File: config.mk
export PLATFORM = asap7
export DESIGN_NAME = sprite_tex_loader_flat
export DESIGN_NICKNAME = d
export VERILOG_FILES = /design/src/rtl/sprite_tex_loader_if.sv /design/src/rtl/sprite_tex_loader.sv /design/src/flat_wrapper.sv
export SDC_FILE = /design/constraint.sdc
export NUM_CORES = 1
export LEC_CHECK = 0
export BUFFER_PORTS_ARGS = -buffer_cell BUFx2_ASAP7_75t_R
export CAP_MARGIN = 20
export CORE_ASPECT_RATIO = 1.2
export CORE_MARGIN = 1
export CORE_UTILIZATION = 35
export CORNER = BC
export DETAILED_ROUTE_END_ITERATION = 6
export SYNTH_ARGS = -nofsm -noshare
export SYNTH_HDL_FRONTEND = slang
export SYNTH_SLANG_ARGS = --single-unit
File: constraint.sdc
# times in ps, capacitances in fF
create_clock -name clk -period 626 [get_ports clk]
set_input_delay 125.2 -clock clk [delete_from_list [all_inputs] [get_ports clk]]
set_output_delay 125.2 -clock clk [all_outputs]
set_load 10 [all_outputs]
File: src/rtl/sprite_tex_loader_if.sv
// Bus bundle between the sprite texture loader, the SDRAM read port and the
// three sprite texture RAM write ports.
interface sprite_tex_loader_if;
   logic        cmd_valid;
   logic        cmd_ready;
   logic [23:0] cmd_addr;
   logic [8:0]  cmd_len;
   logic        rd_valid;
   logic [15:0] rd_data;
   logic        bird_load_en;
   logic [12:0] bird_load_addr;
   logic        pipe_load_en;
   logic [15:0] pipe_load_addr;
   logic        base_load_en;
   logic [13:0] base_load_addr;
   logic [15:0] load_data;

   modport master (
      output cmd_valid, cmd_addr, cmd_len,
      input  cmd_ready, rd_valid, rd_data,
      output bird_load_en, bird_load_addr,
      output pipe_load_en, pipe_load_addr,
      output base_load_en, base_load_addr,
      output load_data
   );

   modport slave (
      input  cmd_valid, cmd_addr, cmd_len,
      output cmd_ready, rd_valid, rd_data,
      input  bird_load_en, bird_load_addr,
      input  pipe_load_en, pipe_load_addr,
      input  base_load_en, base_load_addr,
      input  load_data
   );
endinterface

File: src/rtl/sprite_tex_loader.sv
// Fetches the bird, pipe and base RGB565 images from SDRAM in bounded bursts
// and replays each returned word as a write strobe on the matching texture RAM.
module sprite_tex_loader #(
   parameter int          BIRD_WORDS = 5250,
   parameter int          PIPE_WORDS = 40000,
   parameter int          BASE_WORDS = 9600,
   parameter logic [23:0] BIRD_SRC   = 24'h000000,
   parameter logic [23:0] PIPE_SRC   = 24'h002000,
   parameter logic [23:0] BASE_SRC   = 24'h00C000,
   parameter int          BURST_LEN  = 256
) (
   input  logic                clk,
   input  logic                rst,
   input  logic                start,
   sprite_tex_loader_if.master bus,
   output logic                busy,
   output logic                done,
   output logic [1:0]          dbg_state
);

   // Command handshake: cmd_addr/cmd_len are held while cmd_valid is high and
   // the command is taken on the cycle cmd_valid & cmd_ready. Read data has no
   // back-pressure: every rd_valid cycle in STREAM is one word of the burst.
   typedef enum logic [1:0] {
      S_IDLE   = 2'd0,
      S_CMD    = 2'd1,
      S_STREAM = 2'd2,
      S_FINISH = 2'd3
   } state_e;

   typedef enum logic [1:0] {
      A_BIRD = 2'd0,
      A_PIPE = 2'd1,
      A_BASE = 2'd2
   } asset_e;

   localparam logic [15:0] BIRD_N  = 16'(BIRD_WORDS);
   localparam logic [15:0] PIPE_N  = 16'(PIPE_WORDS);
   localparam logic [15:0] BASE_N  = 16'(BASE_WORDS);
   localparam logic [15:0] BURST_N = 16'(BURST_LEN);
   localparam logic [8:0]  BURST_L = 9'(BURST_LEN);

   state_e      state_q, state_d;
   asset_e      asset_q, asset_d;
   logic [15:0] remaining_q, remaining_d;
   logic [8:0]  burst_cnt_q, burst_cnt_d;
   logic [15:0] idx_q, idx_d;
   logic        busy_q, busy_d;
   logic        done_q, done_d;
   logic [15:0] load_data_q, load_data_d;
   logic        bird_en_q, bird_en_d;
   logic        pipe_en_q, pipe_en_d;
   logic        base_en_q, base_en_d;
   logic [12:0] bird_addr_q, bird_addr_d;
   logic [15:0] pipe_addr_q, pipe_addr_d;
   logic [13:0] base_addr_q, base_addr_d;

   logic [15:0] total_w;
   logic [23:0] src_w;
   logic [15:0] issued_w;
   logic [8:0]  len_w;

   always_comb begin
      total_w = BIRD_N;
      src_w   = BIRD_SRC;
      case (asset_q)
         A_BIRD:  begin total_w = BIRD_N; src_w = BIRD_SRC; end
         A_PIPE:  begin total_w = PIPE_N; src_w = PIPE_SRC; end
         A_BASE:  begin total_w = BASE_N; src_w = BASE_SRC; end
         default: begin total_w = BIRD_N; src_w = BIRD_SRC; end
      endcase
   end

   // Bursts always complete before the next command, so the words still owed
   // for the asset also locate the next burst inside the source image.
   assign issued_w = total_w - remaining_q;
   assign len_w    = (remaining_q > BURST_N) ? BURST_L : remaining_q[8:0];

   always_comb begin
      state_d     = state_q;
      asset_d     = asset_q;
      remaining_d = remaining_q;
      burst_cnt_d = burst_cnt_q;
      idx_d       = idx_q;
      busy_d      = busy_q;
      done_d      = done_q;
      load_data_d = load_data_q;
      bird_en_d   = 1'b0;
      pipe_en_d   = 1'b0;
      base_en_d   = 1'b0;
      bird_addr_d = bird_addr_q;
      pipe_addr_d = pipe_addr_q;
      base_addr_d = base_addr_q;

      case (state_q)
         S_IDLE: begin
            if (start) begin
               busy_d      = 1'b1;
               done_d      = 1'b0;
               asset_d     = A_BIRD;
               remaining_d = BIRD_N;
               idx_d       = '0;
               state_d     = S_CMD;
            end
         end

         S_CMD: begin
            if (bus.cmd_ready) begin
               burst_cnt_d = len_w;
               state_d     = S_STREAM;
            end
         end

         S_STREAM: begin
            if (bus.rd_valid) begin
               load_data_d = bus.rd_data;
               case (asset_q)
                  A_BIRD: begin bird_en_d = 1'b1; bird_addr_d = idx_q[12:0]; end
                  A_PIPE: begin pipe_en_d = 1'b1; pipe_addr_d = idx_q; end
                  A_BASE: begin base_en_d = 1'b1; base_addr_d = idx_q[13:0]; end
                  default: ;
               endcase
               idx_d       = idx_q + 16'd1;
               burst_cnt_d = burst_cnt_q - 9'd1;
               remaining_d = remaining_q - 16'd1;

               if (burst_cnt_q == 9'd1) begin
                  if (remaining_q != 16'd1) begin
                     state_d = S_CMD;
                  end else begin
                     case (asset_q)
                        A_BIRD: begin
                           asset_d     = A_PIPE;
                           remaining_d = PIPE_N;
                           idx_d       = '0;
                           state_d     = S_CMD;
                        end
                        A_PIPE: begin
                           asset_d     = A_BASE;
                           remaining_d = BASE_N;
                           idx_d       = '0;
                           state_d     = S_CMD;
                        end
                        default: state_d = S_FINISH;
                     endcase
                  end
               end
            end
         end

         S_FINISH: begin
            busy_d  = 1'b0;
            done_d  = 1'b1;
            state_d = S_IDLE;
         end

         default: state_d = S_IDLE;
      endcase
   end

   always_ff @(posedge clk) begin
      if (rst) begin
         state_q     <= S_IDLE;
         asset_q     <= A_BIRD;
         remaining_q <= '0;
         burst_cnt_q <= '0;
         idx_q       <= '0;
         busy_q      <= 1'b0;
         done_q      <= 1'b0;
         load_data_q <= '0;
         bird_en_q   <= 1'b0;
         pipe_en_q   <= 1'b0;
         base_en_q   <= 1'b0;
         bird_addr_q <= '0;
         pipe_addr_q <= '0;
         base_addr_q <= '0;
      end else begin
         state_q     <= state_d;
         asset_q     <= asset_d;
         remaining_q <= remaining_d;
         burst_cnt_q <= burst_cnt_d;
         idx_q       <= idx_d;
         busy_q      <= busy_d;
         done_q      <= done_d;
         load_data_q <= load_data_d;
         bird_en_q   <= bird_en_d;
         pipe_en_q   <= pipe_en_d;
         base_en_q   <= base_en_d;
         bird_addr_q <= bird_addr_d;
         pipe_addr_q <= pipe_addr_d;
         base_addr_q <= base_addr_d;
      end
   end

   assign bus.cmd_valid      = (state_q == S_CMD);
   assign bus.cmd_addr       = (state_q == S_CMD) ? (src_w + {8'd0, issued_w}) : 24'd0;
   assign bus.cmd_len        = (state_q == S_CMD) ? len_w : 9'd0;
   assign bus.load_data      = load_data_q;
   assign bus.bird_load_en   = bird_en_q;
   assign bus.bird_load_addr = bird_addr_q;
   assign bus.pipe_load_en   = pipe_en_q;
   assign bus.pipe_load_addr = pipe_addr_q;
   assign bus.base_load_en   = base_en_q;
   assign bus.base_load_addr = base_addr_q;
   assign busy               = busy_q;
   assign done               = done_q;
   assign dbg_state          = state_q;

endmodule

File: src/flat_wrapper.sv
// flat-port wrapper written by rule: the top's interface ports become plain ports
module sprite_tex_loader_flat 
#(
   parameter int          BIRD_WORDS = 5250,
   parameter int          PIPE_WORDS = 40000,
   parameter int          BASE_WORDS = 9600,
   parameter logic [23:0] BIRD_SRC   = 24'h000000,
   parameter logic [23:0] PIPE_SRC   = 24'h002000,
   parameter logic [23:0] BASE_SRC   = 24'h00C000,
   parameter int          BURST_LEN  = 256
)
  (clk, rst, start, busy, done, dbg_state, bus_cmd_valid, bus_cmd_addr, bus_cmd_len, bus_cmd_ready, bus_rd_valid, bus_rd_data, bus_bird_load_en, bus_bird_load_addr, bus_pipe_load_en, bus_pipe_load_addr, bus_base_load_en, bus_base_load_addr, bus_load_data);
  sprite_tex_loader_if bus_i ();
  input  logic clk;
  input  logic rst;
  input  logic start;
  output logic busy;
  output logic done;
  output logic [1:0] dbg_state;
  output wire logic [$bits(bus_i.cmd_valid)-1:0] bus_cmd_valid;
  output wire logic [$bits(bus_i.cmd_addr)-1:0] bus_cmd_addr;
  output wire logic [$bits(bus_i.cmd_len)-1:0] bus_cmd_len;
  input wire logic [$bits(bus_i.cmd_ready)-1:0] bus_cmd_ready;
  input wire logic [$bits(bus_i.rd_valid)-1:0] bus_rd_valid;
  input wire logic [$bits(bus_i.rd_data)-1:0] bus_rd_data;
  output wire logic [$bits(bus_i.bird_load_en)-1:0] bus_bird_load_en;
  output wire logic [$bits(bus_i.bird_load_addr)-1:0] bus_bird_load_addr;
  output wire logic [$bits(bus_i.pipe_load_en)-1:0] bus_pipe_load_en;
  output wire logic [$bits(bus_i.pipe_load_addr)-1:0] bus_pipe_load_addr;
  output wire logic [$bits(bus_i.base_load_en)-1:0] bus_base_load_en;
  output wire logic [$bits(bus_i.base_load_addr)-1:0] bus_base_load_addr;
  output wire logic [$bits(bus_i.load_data)-1:0] bus_load_data;
  assign bus_cmd_valid = bus_i.cmd_valid;
  assign bus_cmd_addr = bus_i.cmd_addr;
  assign bus_cmd_len = bus_i.cmd_len;
  assign bus_i.cmd_ready = bus_cmd_ready;
  assign bus_i.rd_valid = bus_rd_valid;
  assign bus_i.rd_data = bus_rd_data;
  assign bus_bird_load_en = bus_i.bird_load_en;
  assign bus_bird_load_addr = bus_i.bird_load_addr;
  assign bus_pipe_load_en = bus_i.pipe_load_en;
  assign bus_pipe_load_addr = bus_i.pipe_load_addr;
  assign bus_base_load_en = bus_i.base_load_en;
  assign bus_base_load_addr = bus_i.base_load_addr;
  assign bus_load_data = bus_i.load_data;
  sprite_tex_loader #(.BIRD_WORDS(BIRD_WORDS), .PIPE_WORDS(PIPE_WORDS), .BASE_WORDS(BASE_WORDS), .BIRD_SRC(BIRD_SRC), .PIPE_SRC(PIPE_SRC), .BASE_SRC(BASE_SRC), .BURST_LEN(BURST_LEN)) u_core (.clk(clk), .rst(rst), .start(start), .bus(bus_i), .busy(busy), .done(done), .dbg_state(dbg_state));
endmodule
# ---- After elaboration in Yosys (flattened, before gate mapping)
# Index checks and enable logic that the tools add are counted.
dict set report word_totals {
  regBits 109
  output_inout_bits 100
  elab_cells 91
}
dict set report classes {
  add_sub_neg 5
  magnitude_cmp 1
  eq_ne 13
  mux 40
  bitwise 2
  n_reduce_logical 16
}
# operator n
set ops {}
lappend ops {{$pmux 16 s2} 5}
lappend ops {{$mux 16} 9}
lappend ops {{$mux 9} 4}
lappend ops {{$mux 24} 1}
lappend ops {{$mux 2} 10}
lappend ops {{$pmux 9 s2} 1}
lappend ops {{$add 16x16->17} 1}
lappend ops {{$add 16x1->16 const B} 1}
lappend ops {{$gt 16x9->1 const B} 1}
lappend ops {{$ne 16x1->1 const B} 1}
lappend ops {{$sub 16x1->16 const B} 1}
lappend ops {{$sub 16x16->16} 1}
lappend ops {{$reduce_and 3->1} 5}
lappend ops {{$eq 9x1->1 const B} 1}
lappend ops {{$sub 9x1->9 const B} 1}
lappend ops {{$pmux 2 s2} 2}
lappend ops {{$pmux 2 s4} 1}
lappend ops {{$eq 2x2->1 const B} 3}
lappend ops {{$ne 2x2->1 const B} 3}
lappend ops {{$reduce_and 6->1} 1}
lappend ops {{$reduce_bool 2->1} 3}
lappend ops {{$mux 1} 5}
lappend ops {{$eq 2x1->1 const B} 2}
lappend ops {{$logic_not 2->1} 2}
lappend ops {{8 further kinds} 12}

# ---- Depth between registers and ports, before layout
# Gate-level depths: netlist (run 1).
dict set report logic_depth {
  ltp_word 7
  mapped_depth 15
}

# ---- Worst setup path before layout (run 1)
# No wires, ideal clock.
dict set report synth_path {
  path_type {register -> output}
  start {register u_core.asset_q[1]}
  end {output bus_cmd_addr[15]}
  arrival_time_ps 406.1
  required_time_ps 500.8
  slack_ps 94.7
  stages_incl_launch_ff 16
  path_buffers 2
  path_cell_list {DFFHQNx1 -> BUFx2 -> INVx1 -> AND2x2 -> BUFx2 -> OR2x2 -> FAx1 -> AND5x2 -> AO21x1 -> AO211x2 -> AOI211x1 -> NOR3x1 -> NOR2x1 -> FAx1 -> FAx1 -> AND3x1}
}
dict set report synth_via {
  elab_chain_cells 5
  word_cells_on_any_way 7
}
# element line
set synth_rtl {}
lappend synth_rtl {{start: declaration} sprite_tex_loader.sv:44} ;# asset_e asset_q, asset_d;
lappend synth_rtl {{start signal: assignment} sprite_tex_loader.sv:179} ;# asset_q <= asset_d;
lappend synth_rtl {{$eq 2x2->1 / $eq 2x1->1 (equally long branches)} sprite_tex_loader.sv:66} ;# case (asset_q)
lappend synth_rtl {{$pmux 16 s2} sprite_tex_loader.sv:66}
lappend synth_rtl {{$sub 16x16->16} sprite_tex_loader.sv:76} ;# assign issued_w = total_w - remaining_q;
lappend synth_rtl {{$add 16x16->17 *} sprite_tex_loader.sv:196} ;# assign bus.cmd_addr = (state_q == S_CMD) ? (src_w + {8'd0, issued_w}) : 24'd0;
lappend synth_rtl {{$mux 24 *} sprite_tex_loader.sv:196}
lappend synth_rtl {{end: declaration} flat_wrapper.sv:21} ;# output wire logic [$bits(bus_i.cmd_addr)-1:0] bus_cmd_addr;
# Every way passes the cells marked *; elsewhere a longest branch is shown, timed or not.

# ---- Worst setup path in the final report (run 1)
dict set report layout_path {
  start {register u_core.asset_q[0]}
  end {output bus_cmd_addr[15]}
}
# The elaborated chain is that of the path after synthesis.

==> results of run 1 <==
-- final timing paths --
path	startpoint	end	slack, ps	depth (start not counted)
min reg2reg	u_core.idx_q[15]	u_core.idx_q[15]	41	1
min	u_core.idx_q[15]	u_core.idx_q[15]	41	1
max reg2reg	u_core.dbg_state[1]	u_core.bus.bird_load_addr[10]	290	4
max	u_core.asset_q[0]	bus_cmd_addr[15]	28	14
-- cells by family (layout without fill, tap and decap cells) --
| family | Yosys count | after routing | share of synthesized area [%] |
|---|---|---|---|
| xor gates and xnor gates | 18 | 18 | 3.17 |
| adders and majority gates | 5 | 5 | 0.960 |
| and+or+nand+nor | 264 | 264 | 27.5 |
| other | 1 | 7 | 0.0480 |
| DFF | 109 | 109 | 34.9 |
| buffers and inverters | 168 | 229 | 10.7 |
| AOI/OAI and AO/OA | 182 | 182 | 22.6 |
-- power by group --
group,internal [mW],switching [mW]
clock network,0.0961,0.0923
registers,0.276,0.0155
logic,0.0701,0.0971
total,0.442,0.205
-- registers in the layout (all words and copies together) (netlist names), 2 cells and up --
register,count
u_core.idx_q,16
u_core.bus.pipe_load_addr,16
u_core.bus.bird_load_addr,13
u_core.bus.base_load_addr,14
u_core.burst_cnt_q,9
u_core.bus.load_data,16
u_core.dbg_state,2
u_core.remaining_q,16
u_core.asset_q,2
-- cell usage in the layout, fill, tap and decap left out, types with 4 or more instances in the layout --
master,count
OA211x2,70
AND2x2,33
AO221x1,4
OR4x1,8
AOI211x1,7
BUFx3,4
INVx1,94
XNOR2x2,12
AND2x4,5
AND3x1,32
AND4x1,13
TIELOx1,7
OAI21x1,8
XOR2x2,6
BUFx4,9
DFFHQNx1,109
OR3x1,26
AO21x1,43
NAND2x1,68
AND5x1,6
OA21x2,25
AOI21x1,14
BUFx2,114
AND3x2,6
NOR2x1,27
OR2x2,28
NOR3x1,4
-- stage by stage --
step           setup WS [ps]  cells  area (um2)  utilization (%)
6_report                27.9    944         101             39.0
5_1_grt                 6.14    944         101             39.0
4_1_cts                 25.7    944         101             39.0
3_5_place_dp            84.0    928        98.2             38.1
3_3_place_gp            89.1    928        98.2             38.1
2_1_floorplan           94.7    753        91.4                -
-- metal layers --
| metal | GRT usage (%) | wire [um] | vias to the layer above | share of wire (%) |
|---|---|---|---|---|
| M2 | 17.1 | 865 | 3545 | 44 |
| M4 | 1.45 | 116 | 77 | 5.8 |
| M5 | 2.17 | 64 | 0 | 3.2 |
| M7 | 0 | 0 | - | 0 |
| M3 | 14.2 | 941 | 262 | 47 |
| M1 | - | - | 2618 | - |
| M6 | 0 | 0 | 0 | 0 |
-- area by class of cell --
cell class	instances	share of cell area, %
inverter	96	4.20
clock buffer	14	2.20
clock inverter	2	0.188
timing repair buffer	117	8.54
multi-input combinational	469	49.2
tie	7	0.304
tap	130	3.77
sequential	109	31.6
==> impl_metrics.env, run 1 <==
export IMPL_status="complete, no violations"
export IMPL_critPathArrivalTime_ps=473
export IMPL_grt_pass1_vias=5967
export IMPL_rsz0062_at_grt="no"
export IMPL_fin_setup_tns_ps=0
export IMPL_period_needed_ps=598
export IMPL_min_path_type="reg -> reg"
export IMPL_max_freq_mhz=1670
export IMPL_syn_avg_cell_area_um2=0.122
export IMPL_globalplace_congestion=0.539
export IMPL_finalSetupViolations=0
export IMPL_clock_latency_ps=52
export IMPL_vdd_drop_max_mv=1.55
export IMPL_dp_hpwl_um=1400
export IMPL_synth_area_leaders="DFFHQNx1 35%, OA211x2 9.0%, NAND2x1 6.5%, BUFx2 4.9%, INVx1 4.5%"
export IMPL_postRouteAntennaNets=0
export IMPL_crit_type="reg -> out"
export IMPL_synth_top_area_share_pct=34.9
export IMPL_drt_first_pass_iters=4
export IMPL_first_iter_violations=197
export IMPL_path_buf_inv=2
export IMPL_drc=0
export IMPL_regArea_um2=31.8
export IMPL_power_mw=0.647
export IMPL_synth_top_area_cell="DFFHQNx1"
export IMPL_routed_wl_um=1990
export IMPL_viasPerCell=6.89
export IMPL_synth_main_ff_cell="DFFHQNx1"
export IMPL_synth_most_common_cell="DFFHQNx1"
export IMPL_grt_pass1_wl_um=3060
export IMPL_synthCells=747
export IMPL_ctsHoldBuffers=0
export IMPL_io_pins=121
export IMPL_fin_crit_sh_pct=95.5
export IMPL_cts_root_buf="BUFx4"
export IMPL_die_h_um=19.7
export IMPL_initial_core_util_pct=35.3
export IMPL_slew_violations=0
export IMPL_postCtsSetupBuffers=0
export IMPL_crit_path_frequent_cell="FAx1"
export IMPL_synth_ff_latch_count=109
export IMPL_required_ps=501
export IMPL_post_drt_wl_per_cell_um=2.11
export IMPL_clockBufferDepth=2
export IMPL_num_rows=65
export IMPL_n_fill_cell=1330
export IMPL_grt_max_degree=57
export IMPL_finalNetCount=833
export IMPL_critPathMaxStageDelay_ps=69
export IMPL_hold_worst_slack_ps=40.6
export IMPL_multi_input_area_um2=49.5
export IMPL_slew_headroom_pct=44.8
export IMPL_die_w_um=16.7
export IMPL_cts_sinks=109
export IMPL_synth_async_reset_ratio_pct=0
export IMPL_cts_made_buffers=9
export IMPL_yosysWarnings=1
export IMPL_die_area_um2=329
export IMPL_placeableCoreArea_um2=258
export IMPL_powerDensity_nw_per_um2=6430
export IMPL_grt_overflow=0
export IMPL_track_usage_pct=7.19
export IMPL_cp_end_kind="output port"
export IMPL_skew_ps=4.90
export IMPL_portBuffers=113
export IMPL_synth_cell_types=42
export IMPL_crit_path_max_fanout=14
export IMPL_crit_slowest_cell="DFFHQNx1"
export IMPL_cts_resized=0
export IMPL_finalHoldViolCount=0
export IMPL_cts_tree="built"
export IMPL_path_cells="INVx1, AND2x4, OR2x2, FAx1, AND5x2, AO21x1, AO211x2, AOI211x1, NOR3x1, NOR2x1, FAx1, FAx1, AND3x1, BUFx2"
export IMPL_p_leak_nw=68.3
export IMPL_syn_cell_area_um2=91.1
export IMPL_clkSlewWorstSetupHoldPaths_ps=25
export IMPL_layout_drive_gt1_share_pct=40.9
export IMPL_n_antenna_cell=0
export IMPL_route_vias_total=6502
export IMPL_path_delay_family="simple AND/OR/NAND/NOR gates"
export IMPL_area_growth_pct=10.4
export IMPL_yosysSeqAreaShare_pct=34.9
export IMPL_htree_levels=3
export IMPL_yosys_top_cells_count="109 x DFFHQNx1, 94 x INVx1, 70 x OA211x2, 68 x NAND2x1, 61 x BUFx2"
export IMPL_cap_violations=0
export IMPL_tightest_slew_ps=177
export IMPL_cp_start_kind="flip-flop"
Power figures use the tool's default switching activity.
==> run 2: changes to the inputs <==
--- a/config.mk
+++ b/config.mk
@@ -12,6 +12,7 @@
 export CORE_UTILIZATION = 35
 export CORNER = BC
 export DETAILED_ROUTE_END_ITERATION = 6
+export RECOVER_POWER = 25
 export SYNTH_ARGS = -nofsm -noshare
 export SYNTH_HDL_FRONTEND = slang
 export SYNTH_SLANG_ARGS = --single-unit
==> run 2 against run 1 <==
Combinational power barely moved. Routed wire length did not move. Setup slack barely moved. First-iteration DRC count unchanged. Register-to-register slack about the same. Hold slack is the same. Clock-buffer cell count did not move. Non-clock buffer count is the same. Largest cell class unchanged.
==> impl_metrics.env, run 2 (same netlist as run 1, synthesis figures left out) <==
export IMPL_finalHoldViolCount=0
export IMPL_grt_overflow=0
export IMPL_cts_tree="built"
export IMPL_cp_end_kind="output port"
export IMPL_route_vias_total=6502
export IMPL_slew_headroom_pct=44.8
export IMPL_fin_crit_sh_pct=95.6
export IMPL_finalSetupViolations=0
export IMPL_period_needed_ps=598
export IMPL_holdPathEnd="u_core.idx_q[15]"
export IMPL_max_freq_mhz=1670
export IMPL_drc=0
export IMPL_die_area_um2=329
export IMPL_status="complete, no violations"
export IMPL_routed_wl_um=1990
export IMPL_skew_ps=4.90
export IMPL_crit_reg2reg_launch="u_core.dbg_state[1]"
export IMPL_p_leak_nw=68.3
export IMPL_finalNetCount=833
export IMPL_required_ps=501
export IMPL_final_core_util_pct=39.0
export IMPL_vdd_drop_max_mv=1.55
export IMPL_die_h_um=19.7
export IMPL_tightest_slew_ps=177
export IMPL_comb_power_share_pct=25.9
export IMPL_cp_start_kind="flip-flop"
export IMPL_postRouteAntennaNets=0
export IMPL_viasPerCell=6.89
export IMPL_htree_levels=3
export IMPL_placed_cell_area_um2=98.2
export IMPL_ctsHoldBuffers=0
export IMPL_powerDensity_nw_per_um2=6430
export IMPL_critPathArrivalTime_ps=473
export IMPL_r2r_setup_slack_ps=290
export IMPL_cts_resized=0
export IMPL_p_int_mw=0.442
export IMPL_clkPwrFrac_pct=29.1
export IMPL_crit_type="reg -> out"
export IMPL_min_path_type="reg -> reg"
export IMPL_num_rows=65
export IMPL_dp_hpwl_um=1400
export IMPL_slew_violations=0
export IMPL_drt_first_pass_iters=4
export IMPL_grt_pass1_wl_um=3060
export IMPL_reg2reg_to="u_core.bus.bird_load_addr[10]"
export IMPL_whs_path_depth=1
export IMPL_placeableCoreArea_um2=258
export IMPL_hold_worst_slack_ps=40.6
export IMPL_p_switching_mw=0.205
export IMPL_clockBufferDepth=2
export IMPL_layout_common_cells="114 x BUFx2, 109 x DFFHQNx1, 95 x INVx1"
export IMPL_initial_core_util_pct=35.3
export IMPL_power_frac_seq_pct=45.0
export IMPL_post_drt_wl_per_cell_um=2.11
export IMPL_finalInstanceArea_um2=101
export IMPL_switching_share_pct=31.6
export IMPL_clock_latency_ps=52
export IMPL_die_w_um=16.7
export IMPL_n_antenna_cell=0
export IMPL_first_iter_violations=197
export IMPL_grt_max_degree=57
export IMPL_ff2ff_path_depth=4
export IMPL_layout_drive_gt1_share_pct=40.8
export IMPL_rsz0062_at_grt="no"
export IMPL_track_usage_pct=7.19
export IMPL_crit_path_max_fanout=14
export IMPL_cts_root_buf="BUFx4"
export IMPL_cap_violations=0
export IMPL_area_growth_pct=10.4
export IMPL_min_from="u_core.idx_q[15]"
export IMPL_globalplace_congestion=0.539
export IMPL_fin_setup_tns_ps=0
export IMPL_io_pins=121
export IMPL_clkSlewWorstSetupHoldPaths_ps=25
export IMPL_cts_made_buffers=9
export IMPL_postCtsSetupBuffers=0
export IMPL_cts_sinks=109
export IMPL_final_common_cell="BUFx2"
export IMPL_grt_pass1_vias=5967
export IMPL_portBuffers=113
run 2: area by class of cell:
cell class / count / area, um2
Inverter: 96 / 4.21
Clock inverter: 2 / 0.190
Fill cell: 1328 / 157
Tie cell: 7 / 0.306
Clock buffer: 14 / 2.22
Tap cell: 130 / 3.79
Sequential cell: 109 / 31.8
Timing Repair Buffer: 117 / 8.59
Multi-Input combinational cell: 469 / 49.5
run 2: how the worst max path moves through the flow:
stage / start / to / cells past startpoint
final: u_core.asset_q[0] / bus_cmd_addr[15] / 14
after global routing: u_core.asset_q[0] / bus_cmd_addr[15] / 14
after floorplan: u_core.asset_q[1] / bus_cmd_addr[15] / 15
after detailed placement: u_core.asset_q[0] / bus_cmd_addr[15] / 13
after CTS: u_core.asset_q[0] / bus_cmd_addr[15] / 13
after global placement: u_core.asset_q[0] / bus_cmd_addr[15] / 13
run 2: layer usage:
| metal | routed length (um) | vias to the layer above | global-route usage [%] |
|---|---|---|---|
| M5 | 64 | 0 | 2.17 |
| M4 | 116 | 77 | 1.45 |
| M6 | 0 | 0 | 0 |
| M3 | 941 | 262 | 14.2 |
| M1 | - | 2618 | - |
| M7 | 0 | - | 0 |
| M2 | 865 | 3545 | 17.1 |
run 2: power groups by stage:
stage	registers, mW	logic (mW)	clock network [mW]
after global placement	0.302	0.168	0
after CTS	0.291	0.168	0.191
after floorplan	0.292	0.158	0
final	0.291	0.167	0.188
after global routing	0.293	0.174	0.198
after detailed placement	0.302	0.167	0
run 2: metrics by stage:
stage | setup WS [ps] | total power, mW | instances
floorplan | 94.7 | 0.451 | 753
global route | 6.10 | 0.665 | 944
global placement | 89.1 | 0.470 | 928
CTS | 25.7 | 0.650 | 944
detailed placement | 84.0 | 0.470 | 928
finish | 27.8 | 0.647 | 944
run 2: critical path: stages, from the launching register on:
cell	delay [ps]
DFFHQNx1	69
INVx1	18
AND2x4	24
OR2x2	20
FAx1	32
AND5x2	40
AO21x1	24
AO211x2	29
AOI211x1	23
NOR3x1	17
NOR2x1	13
FAx1	27
FAx1	35
AND3x1	20
BUFx2	26
==> run 3: changes to the inputs <==
--- a/config.mk
+++ b/config.mk
@@ -11,6 +11,7 @@
 export CORE_MARGIN = 1
 export CORE_UTILIZATION = 35
 export CORNER = BC
+export CTS_BUF_LIST = BUFx4_ASAP7_75t_R BUFx8_ASAP7_75t_R
 export DETAILED_ROUTE_END_ITERATION = 6
 export RECOVER_POWER = 25
 export SYNTH_ARGS = -nofsm -noshare
==> run 3 against run 2 <==
Final area shrank 0.78%. Clock-buffer cell count decreased by 3. Sequential power about the same.
==> impl_metrics.env, run 3 (same netlist as run 1, synthesis figures left out) <==
export IMPL_status="complete, no violations"
export IMPL_m3_usage_pct=14.1
export IMPL_tightest_slew_ps=177
export IMPL_dp_hpwl_um=1400
export IMPL_critPathLaunch="u_core.asset_q[0]"
export IMPL_ctsHoldBuffers=0
export IMPL_clock_latency_ps=51
export IMPL_dp_cells=928
export IMPL_grt_pass1_vias=5968
export IMPL_grt_pass1_wl_um=3070
export IMPL_finalHoldViolCount=0
export IMPL_grt_busiest_layer="M2"
export IMPL_initial_core_util_pct=35.3
export IMPL_grt_overflow=0
export IMPL_drc=0
export IMPL_cap_violations=0
export IMPL_num_rows=65
export IMPL_critPathArrivalTime_ps=473
export IMPL_clockBufferDepth=2
export IMPL_layout_common_cells="113 x BUFx2, 109 x DFFHQNx1, 95 x INVx1"
export IMPL_required_ps=501
export IMPL_path_delay_family="simple AND/OR/NAND/NOR gates"
export IMPL_grtUsagem4_pct=1.40
export IMPL_path_depth=14
export IMPL_drt_first_pass_iters=4
export IMPL_globalplace_congestion=0.539
export IMPL_path_cells="INVx1, AND2x4, OR2x2, FAx1, AND5x2, AO21x1, AO211x2, AOI211x1, NOR3x1, NOR2x1, FAx1, FAx1, AND3x1, BUFx2"
export IMPL_die_w_um=16.7
export IMPL_stdcell_count=944
export IMPL_crit_slowest_cell="DFFHQNx1"
export IMPL_area_growth_pct=9.54
export IMPL_clkSlewWorstSetupHoldPaths_ps=24
export IMPL_die_h_um=19.7
export IMPL_htree_levels=3
export IMPL_reg2reg_to="u_core.bus.bird_load_addr[10]"
export IMPL_skew_ps=4.45
export IMPL_postRouteAntennaNets=0
export IMPL_max_freq_mhz=1670
export IMPL_hold_worst_slack_ps=40.6
export IMPL_placeableCoreArea_um2=258
export IMPL_critPathMaxStageDelay_ps=69
export IMPL_track_usage_pct=7.20
export IMPL_fin_setup_tns_ps=0
export IMPL_postCtsSetupBuffers=0
export IMPL_final_core_util_pct=38.7
export IMPL_cts_resized=0
export IMPL_slew_violations=0
export IMPL_crit_path_max_fanout=14
export IMPL_r2r_setup_slack_ps=290
export IMPL_post_drt_wl_per_cell_um=2.11
export IMPL_power_mw=0.601
export IMPL_cts_sinks=109
export IMPL_cts_made_buffers=9
export IMPL_grt_max_degree=57
export IMPL_min_path_type="reg -> reg"
export IMPL_ff2ff_path_depth=4
export IMPL_powerDensity_nw_per_um2=6020
export IMPL_crit_path_frequent_cell="FAx1"
export IMPL_finalNetCount=833
export IMPL_cts_root_buf="BUFx4"
export IMPL_cp_start_kind="flip-flop"
export IMPL_cp_endpoint="bus_cmd_addr[15]"
export IMPL_route_vias_total=6560
export IMPL_die_area_um2=329
export IMPL_cts_tree="built"
export IMPL_final_common_cell="BUFx2"
export IMPL_path_buf_inv=2
export IMPL_cp_end_kind="output port"
export IMPL_finalSetupViolations=0
export IMPL_p_leak_nw=67.4
export IMPL_io_pins=121
export IMPL_routed_wl_um=1990
export IMPL_n_antenna_cell=0
export IMPL_gr_usage_m2_pct=17.2
export IMPL_layout_drive_gt1_share_pct=40.8
export IMPL_viasPerCell=6.95
export IMPL_first_iter_violations=201
export IMPL_fin_crit_sh_pct=95.6
export IMPL_vdd_drop_max_mv=1.27
export IMPL_slew_headroom_pct=44.6
export IMPL_crit_type="reg -> out"
export IMPL_crit_reg2reg_launch="u_core.dbg_state[1]"
export IMPL_portBuffers=113
export IMPL_rsz0062_at_grt="no"
export IMPL_period_needed_ps=599
==> run 3: stage by stage <==
stage                     setup WS [ps]  instance area [um2]
after floorplan                    94.7                 91.4
after global placement             89.1                 98.2
after detailed placement           84.0                 98.2
after CTS                          25.8                 99.8
after global routing               5.80                 99.8
final                              27.4                 99.8
==> run 3: worst min path at each step <==
stage	startpoint	depth (start not counted)	end
floorplan	u_core.idx_q[15]	1	u_core.idx_q[15]
global placement	u_core.idx_q[15]	1	u_core.idx_q[15]
detailed placement	u_core.idx_q[15]	1	u_core.idx_q[15]
CTS	u_core.idx_q[15]	1	u_core.idx_q[15]
global route	u_core.idx_q[15]	1	u_core.idx_q[15]
finish	u_core.idx_q[15]	1	u_core.idx_q[15]
==> run 3: area by class of cell <==
cell class | instances | area (um2)
inverters | 96 | 4.21
multi-input cells | 469 | 49.5
flip-flops and latches | 109 | 31.8
clock buffers | 11 | 1.20
repair buffers | 117 | 8.59
fillers | 1330 | 158
clock inverters | 5 | 0.423
well taps | 130 | 3.79
tie cells | 7 | 0.306
==> run 3: worst reg2reg max path, delay by kind of cell, from the launching register on <==
family	cells	stage delay, ps
simple gates	2	167
flops	1	77
compound gates	1	57
buf+inv	1	26
==> run 3: layer usage <==
layer | wire, um | vias up | part of all wire (%)
M7 | 0 | - | 0
M6 | 0 | 0 | 0
M5 | 65 | 0 | 3.3
M4 | 116 | 74 | 5.8
M3 | 940 | 280 | 47
M2 | 868 | 3588 | 44
M1 | - | 2618 | -
==> run 3: power breakdown <==
part           total (mW)  switching, mW  leakage (nW)  internal [mW]
clock network       0.142         0.0918          1.22         0.0507
registers           0.292         0.0155          17.9          0.276
logic               0.167         0.0970          48.3         0.0701
total               0.601          0.204          67.4          0.397
